$ cat config.mk
export PLATFORM = asap7
export DESIGN_NAME = apb_wdt_multi
export DESIGN_NICKNAME = d
export VERILOG_FILES = /design/src/rtl/apb_wdt_multi.sv
export SDC_FILE = /design/constraint.sdc
export NUM_CORES = 1
export LEC_CHECK = 0
export ABC_AREA = 1
export BUFFER_PORTS_ARGS = -buffer_cell BUFx2_ASAP7_75t_R
export CAP_MARGIN = 5
export CORE_MARGIN = 0.75
export CORE_UTILIZATION = 50
export CORNER = TC
export CTS_CLUSTER_DIAMETER = 5
export DETAILED_ROUTE_END_ITERATION = 8
export MAX_ROUTING_LAYER = M5
export PLACE_DENSITY = 0.71
export SLEW_MARGIN = 10
export SYNTH_ARGS = -nofsm -noshare
export SYNTH_HDL_FRONTEND = slang
export SYNTH_SLANG_ARGS = --single-unit
$ cat constraint.sdc
# times in ps, capacitances in fF
create_clock -name i_pclk -period 860 [get_ports i_pclk]
set_input_delay 86 -clock i_pclk [delete_from_list [all_inputs] [get_ports i_pclk]]
set_output_delay 86 -clock i_pclk [all_outputs]
set_load 5 [all_outputs]
$ cat src/rtl/apb_wdt_multi.sv
// Multi-channel APB watchdog with a shared prescaler, write lock and kick key.
// Each channel counts down on prescaler ticks; the first timeout raises OV
// (and IRQ when enabled), a timeout while OV is still set raises RSTFLG and,
// when enabled, the sticky system reset request.
// Ports:
//   i_pclk, i_preset      clock, asynchronous active-high reset
//   i_psel .. i_pwdata    APB slave request (word address i_paddr[7:2])
//   o_prdata              combinational read data
//   o_pready              always 1, no wait states
//   o_irq[CH-1:0]         per-channel interrupt (OV & IRQEN)
//   o_rst_req             sticky reset request, cleared only by i_preset
module apb_wdt_multi #(
  parameter int unsigned CH = 2,
  parameter int unsigned CW = 32,
  parameter int unsigned PW = 16
) (
  input  logic          i_pclk,
  input  logic          i_preset,
  input  logic          i_psel,
  input  logic [7:2]    i_paddr,
  input  logic          i_penable,
  input  logic          i_pwrite,
  input  logic [31:0]   i_pwdata,
  output logic [31:0]   o_prdata,
  output logic          o_pready,
  output logic [CH-1:0] o_irq,
  output logic          o_rst_req
);

  localparam logic [31:0] KICK_KEY   = 32'h5A5A_A5A5;
  localparam logic [31:0] UNLOCK_KEY = 32'h1ACC_E551;
  localparam logic [31:0] UNMAPPED   = 32'hDEAD_BEEF;

  // Word offsets inside a channel block
  localparam logic [2:0] REG_CTRL   = 3'd0;
  localparam logic [2:0] REG_LOAD   = 3'd1;
  localparam logic [2:0] REG_VALUE  = 3'd2;
  localparam logic [2:0] REG_STATUS = 3'd3;
  localparam logic [2:0] REG_KICK   = 3'd4;

  logic          w_wr;
  logic          w_rd;
  logic          w_tick;
  logic          w_wr_presc;
  logic          w_wr_lock;
  logic [PW-1:0] r_presc;
  logic [PW-1:0] r_pcnt;
  logic          r_locked;
  logic          r_rst_req;
  logic [CH-1:0] w_rq_set;
  logic [31:0]   w_ch_rd [CH];

  assign w_wr       = i_psel & i_pwrite & i_penable;
  assign w_rd       = i_psel & ~i_pwrite;
  assign w_wr_presc = w_wr & (i_paddr == 6'h20) & ~r_locked;
  assign w_wr_lock  = w_wr & (i_paddr == 6'h21);
  assign w_tick     = (r_pcnt == r_presc);
  assign o_pready   = 1'b1;
  assign o_rst_req  = r_rst_req;

  // Shared prescaler, lock and sticky reset request
  always_ff @(posedge i_pclk or posedge i_preset) begin
    if (i_preset) begin
      r_presc   <= '0;
      r_pcnt    <= '0;
      r_locked  <= 1'b0;
      r_rst_req <= 1'b0;
    end else begin
      if (w_wr_presc) r_presc <= i_pwdata[PW-1:0];
      if (w_wr_presc || w_tick) r_pcnt <= '0;
      else                      r_pcnt <= r_pcnt + PW'(1);
      if (w_wr_lock) r_locked <= (i_pwdata != UNLOCK_KEY);
      if (|w_rq_set) r_rst_req <= 1'b1;
    end
  end

  for (genvar n = 0; n < CH; n++) begin : g_ch
    logic [2:0]    r_ctrl;
    logic [CW-1:0] r_load;
    logic [CW-1:0] r_value;
    logic          r_ov;
    logic          r_rstflg;
    logic          w_sel;
    logic          w_wr_ctrl;
    logic          w_wr_load;
    logic          w_kick;
    logic          w_w1c;
    logic          w_en;
    logic          w_timeout;
    logic          w_reload;
    logic [31:0]   w_rdata;

    assign w_sel     = ~i_paddr[7] & (i_paddr[6:5] == 2'(n));
    assign w_wr_ctrl = w_wr & w_sel & (i_paddr[4:2] == REG_CTRL) & ~r_locked;
    assign w_wr_load = w_wr & w_sel & (i_paddr[4:2] == REG_LOAD) & ~r_locked;
    assign w_kick    = w_wr & w_sel & (i_paddr[4:2] == REG_KICK) & (i_pwdata == KICK_KEY);
    assign w_w1c     = w_wr & w_sel & (i_paddr[4:2] == REG_STATUS) & i_pwdata[0];
    assign w_en      = r_ctrl[0];
    // A valid kick in the same cycle suppresses the timeout entirely
    assign w_timeout = w_tick & w_en & (r_value == '0) & ~w_kick;
    assign w_reload  = w_kick | w_timeout | (w_wr_ctrl & i_pwdata[0] & ~w_en);

    assign w_rq_set[n] = w_timeout & r_ov & r_ctrl[2];
    assign o_irq[n]    = r_ov & r_ctrl[1];
    assign w_ch_rd[n]  = w_rdata;

    // Channel registers and down-counter
    always_ff @(posedge i_pclk or posedge i_preset) begin
      if (i_preset) begin
        r_ctrl   <= '0;
        r_load   <= '1;
        r_value  <= '0;
        r_ov     <= 1'b0;
        r_rstflg <= 1'b0;
      end else begin
        if (w_wr_ctrl) r_ctrl <= i_pwdata[2:0];
        if (w_wr_load) r_load <= i_pwdata[CW-1:0];
        if (w_reload)               r_value <= r_load;
        else if (w_tick && w_en)    r_value <= r_value - CW'(1);
        // A first timeout beats a simultaneous W1C
        r_ov <= (r_ov & ~w_w1c) | (w_timeout & ~r_ov);
        if (w_timeout && r_ov) r_rstflg <= 1'b1;
      end
    end

    // Channel read data
    always_comb begin
      w_rdata = UNMAPPED;
      case (i_paddr[4:2])
        REG_CTRL:   w_rdata = {29'b0, r_ctrl};
        REG_LOAD:   w_rdata = 32'(r_load);
        REG_VALUE:  w_rdata = 32'(r_value);
        REG_STATUS: w_rdata = {30'b0, r_rstflg, r_ov};
        REG_KICK:   w_rdata = 32'h0;
        default:    w_rdata = UNMAPPED;
      endcase
    end
  end

  // Read decode; channels beyond CH and unused offsets return UNMAPPED
  always_comb begin
    o_prdata = 32'h0;
    if (w_rd) begin
      o_prdata = UNMAPPED;
      if (i_paddr[7]) begin
        if (i_paddr[6:2] == 5'd0)      o_prdata = 32'(r_presc);
        else if (i_paddr[6:2] == 5'd1) o_prdata = {31'b0, r_locked};
      end else begin
        for (int n = 0; n < CH; n++) begin
          if (i_paddr[6:5] == 2'(n)) o_prdata = w_ch_rd[n];
        end
      end
    end
  end

endmodule

==> results of run 1 <==
-- per-layer routing --
metal,share of wire,up-vias
M1,-,4899
M7,0,-
M2,0.37,7345
M6,0,0
M4,0.10,138
M3,0.50,849
M5,0.028,0
-- final timing paths --
| check | end | cells past startpoint | slack, ps | start |
|---|---|---|---|---|
| setup / recovery | o_prdata[0] | 11 | 272 | i_paddr[2] |
| setup reg to reg | g_ch[1].r_value[24] | 11 | 337 | r_presc[2] |
| hold reg to reg | o_rst_req | 1 | 56 | o_rst_req |
| min in group i_pclk | g_ch[1].r_load[27] | 2 | 17 | i_pwdata[27] |
| hold / removal | g_ch[0].r_value[10] | 2 | 14 | i_preset |
| max in group asynchronous | g_ch[1].r_load[25] | 3 | 605 | i_preset |
-- layout make-up --
class                   count  area, µm²  area share
multi-input cells        1034        106       0.525
flip-flops and latches    172       65.2       0.321
tie cells                 173       7.57      0.0373
inverters                 157       7.12      0.0351
repair buffers             87       6.60      0.0325
well taps                 142       4.14      0.0204
clock buffers              17       3.37      0.0166
clock inverters            15       2.46      0.0121
-- power groups by stage --
| stage | Sequential [W] | Combinational, W | Clock [W] |
|---|---|---|---|
| after floorplan | 0.000220 | 0.0000493 | 0 |
| after global placement | 0.000220 | 0.0000630 | 0 |
| after detailed placement | 0.000220 | 0.0000636 | 0 |
| after CTS | 0.000214 | 0.0000637 | 0.000201 |
| after global routing | 0.000214 | 0.0000671 | 0.000209 |
| final | 0.000214 | 0.0000640 | 0.000200 |
-- logic make-up after synthesis --
| group | Yosys count | synth area share |
|---|---|---|
| and+or+nand+nor | 604 | 0.299 |
| AOI/OAI and AO/OA | 364 | 0.218 |
| buffers and inverters | 235 | 0.0742 |
| DFF | 172 | 0.352 |
| xor gates and xnor gates | 66 | 0.0571 |
| other | 1 | 0.000236 |
-- per-stage QoR --
step | cells | area (µm²) | setup slack (ps)
after floorplan | 1614 | 193 | 11.6
after global placement | 1765 | 197 | 283
after detailed placement | 1765 | 197 | 282
after CTS | 1797 | 203 | 281
after global routing | 1797 | 203 | 257
final | 1797 | 203 | 272
-- state kept, by name (all words and copies together), names as in the netlist --
register       cells
g_ch.r_rstflg      2
r_presc           16
g_ch.r_ov          2
r_pcnt            16
g_ch.r_load       64
g_ch.r_value      64
r_locked           1
g_ch.r_ctrl        6
o_rst_req          1
-- worst reg2reg max path, stage delays in order (launching register included) --
cell and delay, ps:
DFFASRHQNx1 76, XNOR2x2 44, NAND2x1 15, NOR2x1 13, NAND2x1 16, NOR2x1 26
NAND2x1 33, NAND2x1 30, INVx2 99, BUFx3 104, NAND2x1 27, OAI21x1 11
-- placed cells by master, fill, tap and decap left out, types with 6 or more instances in the layout --
| master | synthesis | final |
|---|---|---|
| AND2x2 | 22 | 22 |
| AND3x1 | 43 | 43 |
| AO21x1 | 115 | 115 |
| AO221x1 | 43 | 43 |
| AOI21x1 | 83 | 83 |
| BUFx10 | 0 | 17 |
| BUFx2 | 61 | 77 |
| BUFx3 | 8 | 9 |
| DFFASRHQNx1 | 172 | 172 |
| INVx1 | 152 | 151 |
| INVx6 | 0 | 6 |
| NAND2x1 | 153 | 153 |
| NAND2x2 | 25 | 25 |
| NAND3x1 | 6 | 6 |
| NOR2x1 | 310 | 310 |
| OA21x2 | 21 | 21 |
| OAI21x1 | 87 | 87 |
| OR2x2 | 9 | 9 |
| OR3x1 | 16 | 16 |
| TIEHIx1 | 1 | 173 |
| XNOR2x2 | 17 | 17 |
| XOR2x2 | 49 | 49 |
==> impl_results.md, run 1 <==
- Slew HR: 0.0949
- DR WL M4: 439 µm
- Number of global-route vias before repair: 11,800
- Final GP Congestion: 0.627
- RSZ-0062 raised after global routing: false
- Post-synth top area share: 0.352
- Diodes inserted: 0
- P_sw: 0.000153 W
- Critical path capture point type: output pin
- Critical Path AT: 502 ps
- Horiz. Die Dim: 20.8 µm
- Synth cell count leaders: 310 x NOR2x1, 172 x DFFASRHQNx1, 153 x NAND2x1, 152 x INVx1, 115 x AO21x1
- Worst skew pair latency: 92 ps
- M3 WL post-DR: 2.12 mm
- Flop pwr share: 0.448
- Num CTS Buffers: 17
- TNS Setup: 0 ps
- Final nets: 1,685
- First-pass GRT wire length: 6.46 mm
- M4 GRT Util: 0.0247
- Core area: 369 µm²
- Total clock sinks: 172
- H-tree depth: 4
- Grt M2 use: 0.289
- Min Hold Slack: 14.0 ps
- Antenna-violating nets left: 0
- CTS tree: done
- Cells after Synth: 1,442
- Post-Syn Area: 185 µm²
- Min-Delay Path Class: in -> async
- Initial Util: 0.503
- Max FO, Critical Path: 44
- WP data required: 774 ps
- CP max stage delay: 95 ps
- Fin util: 0.551
- Drt first pass iters: 4
- Clock slew at reported path FFs: 20 ps
- Post-Syn Area per Cell: 0.129 µm²
- Total track usage: 0.157
- Pwr Total: 0.000478 W
- Pint: 0.000325 W
- DR WL/cell: 2.35 µm
- Worst Clk Skew: 8.27 ps
- Slew Limit Fails: 0
- Wl on M2: 1.55 mm
- Final Setup Violations: 0
- Top FF cell, synth: DFFASRHQNx1
- Sw Share: 0.321
- CP Launch Type: primary input
- CTS Root Cell: BUFx4
- Share of layout cells above drive strength 1: 0.167
- CP Buf/Inv Count: 5
- HPWL Detailed: 3.07 mm
- Pwr per Cell Area: 2360 nW/µm²
- Comb pwr share: 0.134
- Max Cap Violations: 0
- # IOs: 79
- Postcts setup bufs: 0
- Top post-synthesis cells by area: DFFASRHQNx1 35%, NOR2x1 15%, NAND2x1 7.2%, OAI21x1 5.5%, AO21x1 5.4%
- Die area: 431 µm²
- Num rows: 71
- Largest net degree at the start of global routing: 132
- Port bufs: 77
- Gr ovfl total: 0
- Run status: complete, no violations
- Peak supply drop: 1040 µV
- CP Class: in -> out
- M3 Track Usage GR: 0.247
- Worst path top cell family by delay: buffers and inverters
- Yosys top cell by area: DFFASRHQNx1
- Count of cell types in the netlist: 37
- Final hold viol count: 0
- DRT Wirelength: 4.23 mm
- Filler cell count: 2,011
- Global routing's busiest layer: M2
- Top-count cell post-synth: NOR2x1
- CP max stage cell: NAND2x1
- Area Growth Syn to Fin: 9.41%
- Number of vias per cell: 7.36
- Synth Register Bits: 172
- Cell Chain, Critical Path: BUFx2 > INVx1 > NAND2x1 > INVx1 > BUFx3 > AO21x1 > OR3x1 > AND2x2 > NAND2x1 > AOI21x1 > BUFx2
- Final Cycle Share: 0.683
- Leakage: 171 nW
- Initial drt markers: 384
- Yosys warns: 1
- DRC: 0
- Final min period: 588 ps
- Clock network power share: 0.418
- Die Ht: 20.8 µm
- Vias: 13,200
- Fraction of registers with async set/reset: 1.00
- CTS Hold Bufs: 0
- Worst-margin pin slew: 290 ps
- CTS Buffer Depth: 2
- Post-CTS sizing: 0
- Register area share after synthesis: 0.352
- Max Clk Rate: 1700 MHz
(Power assumes the default switching activity.)
==> run 2: changes to the inputs <==
clock period = 522 ps   (was 860 ps; I/O delays follow)
==> impl_results.md, run 2 (synthesized netlist as in run 1, its figures left out) <==
- Run status: complete, no violations
- Num CTS Buffers: 17
- CP max stage cell: DFFASRHQNx1
- CP Launch Type: register
- Port bufs: 77
- CTS Hold Bufs: 35
- CP dominant cell by count: NOR2x1
- Critical path capture point type: register
- Initial Util: 0.503
- RSZ-0062 raised after global routing: false
- Worst skew pair latency: 88 ps
- Final Cycle Share: 0.828
- Min-Delay Path Class: in -> async
- CTS Buffer Depth: 2
- H-tree depth: 4
- Worst-margin pin slew: 195 ps
- Final GP Congestion: 0.648
- Share of layout cells above drive strength 1: 0.193
- Antenna-violating nets left: 0
- FF-to-FF End: g_ch[1].r_value[22]
- Worst R2R Start: g_ch[1].r_value[1]
- Die Ht: 20.8 µm
- Final hold viol count: 0
- Largest net degree at the start of global routing: 65
- Worst Clk Skew: 5.90 ps
- # IOs: 79
- Uppermost routed layer: M5
- DRC: 0
- Total track usage: 0.159
- Slew Limit Fails: 0
- Pwr per Cell Area: 3860 nW/µm²
- Max FO, Critical Path: 32
- Die area: 431 µm²
- Final nets: 1,737
- WP data required: 586 ps
- CTS Root Cell: BUFx4
- Critical Path AT: 496 ps
- Final min period: 432 ps
- DR WL/cell: 2.33 µm
- Filler cell count: 2,003
- Number of vias per cell: 7.35
- Core area: 369 µm²
- Cell Chain, Critical Path: NAND2x1 > NOR2x1 > NAND2x2 > NOR2x2 > NAND3x1 > INVx1 > NAND2x1 > OAI21x1 > BUFx3 > NOR2x1 > NOR2x1 > OAI21x1
- Post-CTS sizing: 0
- Final Setup Violations: 0
- Pwr Total: 0.000796 W
- Area Growth Syn to Fin: 11.3%
- Total clock sinks: 172
- Max Clk Rate: 2310 MHz
- Drt first pass iters: 4
- Largest registers: g_ch.r_load x64, g_ch.r_value x64
- Wl on M2: 1.56 mm
- M3 WL post-DR: 2.17 mm
- Vias: 13,600
- Number of global-route vias before repair: 12,000
- Gr ovfl total: 0
- HPWL Detailed: 3.13 mm
- Leakage: 176 nW
- DRT Wirelength: 4.31 mm
- Reg2reg path depth: 12
- Clock slew at reported path FFs: 18 ps
- Slew HR: 0.389
- Num rows: 71
- CTS tree: done
- Most common cell after layout, fill and taps aside: NOR2x1
- TNS Setup: 0 ps
- Initial drt markers: 357
- Diodes inserted: 0
- Max Cap Violations: 0
- Peak supply drop: 2300 µV
- Worst reg2reg setup slack: 90 ps
- CP max stage delay: 76 ps
- DR WL M4: 463 µm
- Postcts setup bufs: 0
- Most frequent cells in the layout: 310 x NOR2x1, 173 x TIEHIx1, 172 x DFFASRHQNx1, 153 x NAND2x1, 151 x INVx1
- Horiz. Die Dim: 20.8 µm
- CP Class: reg -> reg
- First-pass GRT wire length: 6.58 mm
## run 2: critical path: cells and delay by family (launching register included)
family          cells  cell delay (ps)
simple gates        8              216
flops               1               76
buf+inv             2               63
compound gates      2               23
## run 2: final cells by class
type                       count  area [µm²]  share of cell area
sequential                   172        65.2               0.316
timing repair buffer         139        10.9              0.0526
clock inverter                 8       0.671             0.00325
multi-input combinational   1034         106               0.516
tap                          142        4.14              0.0201
clock buffer                  24        4.37              0.0212
tie                          173        7.57              0.0367
inverter                     157        7.13              0.0345
## run 2: stage by stage
stage	setup slack [ps]	cells	utilization	hold slack, ps	instance area (µm²)
after global placement	101	1781	0.539	55.5	199
after CTS	103	1848	0.560	0.0345	206
after detailed placement	103	1781	0.539	55.3	199
after global routing	72.6	1849	0.560	1.09	206
after floorplan	87.2	1614	-	53.8	193
final	89.9	1849	0.560	6.85	206
## run 2: worst max path at each step
| stage | startpoint | end | slack [ps] | cells past startpoint |
|---|---|---|---|---|
| after floorplan | i_preset | g_ch[0].r_load[0] | 87 | 1 |
| after global placement | i_pwdata[0] | g_ch[0].r_value[28] | 101 | 12 |
| after detailed placement | i_pwdata[0] | g_ch[0].r_value[30] | 103 | 12 |
| after CTS | g_ch[1].r_value[1] | g_ch[1].r_value[22] | 103 | 12 |
| after global routing | g_ch[1].r_value[1] | g_ch[1].r_value[22] | 73 | 12 |
| final | g_ch[1].r_value[1] | g_ch[1].r_value[22] | 90 | 12 |
## run 2: where the power goes
| group | switching [W] | internal, W | total, W |
|---|---|---|---|
| Clock | 0.000153 | 0.000177 | 0.000330 |
| Combinational | 0.0000680 | 0.0000452 | 0.000113 |
| Sequential | 0.0000112 | 0.000342 | 0.000353 |
| Total | 0.000232 | 0.000563 | 0.000796 |
## run 2: per-layer routing
layer | GRT usage | vias to the layer above
M7 | - | -
M6 | - | 0
M5 | 0.0289 | 0
M4 | 0.0234 | 123
M3 | 0.251 | 912
M2 | 0.293 | 7556
M1 | - | 5003
==> run 3: changes to the inputs <==
PLACE_DENSITY = 0.68   (was 0.71)
clock period = 440 ps   (was 522 ps; I/O delays follow)
==> impl_results.md, run 3 (synthesized netlist as in run 1, its figures left out) <==
- Postcts setup bufs: 0
- TNS Setup: 0 ps
- Post-CTS sizing: 0
- CP Class: reg -> reg
- Antenna-violating nets left: 0
- CTS Root Cell: BUFx4
- Largest net degree at the start of global routing: 65
- WP data required: 504 ps
- Final GP Congestion: 0.630
- Pwr Total: 0.000942 W
- Diodes inserted: 0
- Core area: 369 µm²
- Cell area after layout: 209 µm²
- Num CTS Buffers: 17
- Flop pwr share: 0.444
- Run status: complete, no violations
- Peak supply drop: 1830 µV
- Sw Share: 0.295
- Final min period: 403 ps
- Slew HR: 0.342
- Min Hold Slack: 7.81 ps
- # IOs: 79
- Comb pwr share: 0.147
- Max Clk Rate: 2480 MHz
- Number of global-route vias before repair: 12,300
- Grt M2 use: 0.302
- Die Ht: 20.8 µm
- RSZ-0062 raised after global routing: false
- M3 Track Usage GR: 0.258
- Horiz. Die Dim: 20.8 µm
- Clock slew at reported path FFs: 17 ps
- Most common cell after layout, fill and taps aside: NOR2x1
- Largest registers: g_ch.r_load x64, g_ch.r_value x64
- Pwr per Cell Area: 4510 nW/µm²
- Multi-input logic area: 106 µm²
- Gr ovfl total: 0
- Final nets: 1,767
- CP dominant cell by count: NOR2x1
- Vias: 13,900
- Die area: 431 µm²
- Final Cycle Share: 0.915
- Total track usage: 0.164
- CP max stage delay: 77 ps
- CP Launch Type: register
- Leakage: 180 nW
- Placed standard-cell area: 200 µm²
- Most frequent cells in the layout: 310 x NOR2x1, 173 x TIEHIx1, 172 x DFFASRHQNx1, 153 x NAND2x1, 151 x INVx1
- First-pass GRT wire length: 6.78 mm
- Num rows: 71
- CTS Buffer Depth: 2
- Total clock sinks: 172
- Critical path capture point type: register
- Port bufs: 77
- Filler cell count: 2,071
- Area Growth Syn to Fin: 12.6%
- Max FO, Critical Path: 21
- P_sw: 0.000278 W
- Initial Util: 0.503
- Slew Limit Fails: 0
- Initial drt markers: 297
- Number of vias per cell: 7.38
- Worst Clk Skew: 6.37 ps
- Clock network power share: 0.409
- H-tree depth: 4
- Worst skew pair latency: 89 ps
- Final hold viol count: 0
- Min-Delay Path Class: in -> reg
- Critical Path AT: 467 ps
- Final Setup Violations: 0
- Cell Chain, Critical Path: NAND2x1 > NOR2x1 > NAND2x2 > NOR2x2 > NAND3x1 > INVx1 > NAND2x1 > OAI21x1 > BUFx3 > NOR2x1 > NOR2x1 > OAI21x1
- CTS tree: done
- Worst-margin pin slew: 210 ps
- DRC: 0
- Share of layout cells above drive strength 1: 0.206
- Pint: 0.000664 W
- Global routing's busiest layer: M2
- Storage element area: 65.2 µm²
- CP max stage cell: DFFASRHQNx1
- DRT Wirelength: 4.42 mm
- HPWL Detailed: 3.17 mm
- Max Cap Violations: 0
- M4 GRT Util: 0.0263
- DR WL/cell: 2.35 µm
- Drt first pass iters: 4
run 3: path summary, 6_finish.rpt:
check	cells after the start	from	end	slack [ps]
worst max-delay path	12	g_ch[1].r_value[1]	g_ch[1].r_value[27]	37
worst min-delay path	3	i_pwdata[1]	g_ch[1].r_ctrl[1]	8
worst max register to register	12	g_ch[1].r_value[1]	g_ch[1].r_value[27]	37
worst min register to register	1	o_rst_req	o_rst_req	58
max in group asynchronous	6	i_preset	g_ch[1].r_load[19]	266
min in group asynchronous	5	i_preset	g_ch[0].r_value[5]	21
run 3: what timing repair did:
action,4_1_cts,5_1_grt
setup endpoints to repair,0,0
endpoints found under the hold margin,124,18
hold buffers,48,10
run 3: stage by stage:
step            util  setup WS [ps]  cells
6_report       0.567           37.4   1878
5_1_grt        0.567           20.0   1878
4_1_cts        0.565           43.7   1868
3_5_place_dp   0.542           44.4   1789
3_3_place_gp   0.542           55.5   1789
2_1_floorplan      -           13.4   1614
run 3: layout make-up:
| class | instances | area share |
|---|---|---|
| Clock buffer | 22 | 0.0200 |
| Clock inverter | 9 | 0.00356 |
| Inverter | 157 | 0.0341 |
| Multi-Input combinational cell | 1034 | 0.510 |
| Sequential cell | 172 | 0.312 |
| Tap cell | 142 | 0.0198 |
| Tie cell | 173 | 0.0362 |
| Timing Repair Buffer | 169 | 0.0642 |
run 3: critical path: cells and delay by family (launching register included):
family                 cells  cell delay [ps]
AO/OA/AOI/OAI              2               26
AND/OR/NAND/NOR            8              204
flip-flops                 1               77
buffers and inverters      2               58
run 3: routing by layer:
metal | vias to the layer above | routed length [µm]
M1 | 5062 | -
M5 | 0 | 112
M6 | 0 | 0
M7 | - | 0
M3 | 854 | 2220
M4 | 118 | 426
M2 | 7820 | 1660
run 3: power by group through the flow:
stage	clock [W]	sequential (W)	combinational, W
final	0.000386	0.000418	0.000138
after global routing	0.000403	0.000419	0.000145
after CTS	0.000388	0.000419	0.000136
after detailed placement	0	0.000429	0.000128
after global placement	0	0.000429	0.000128
after floorplan	0	0.000428	0.0000962
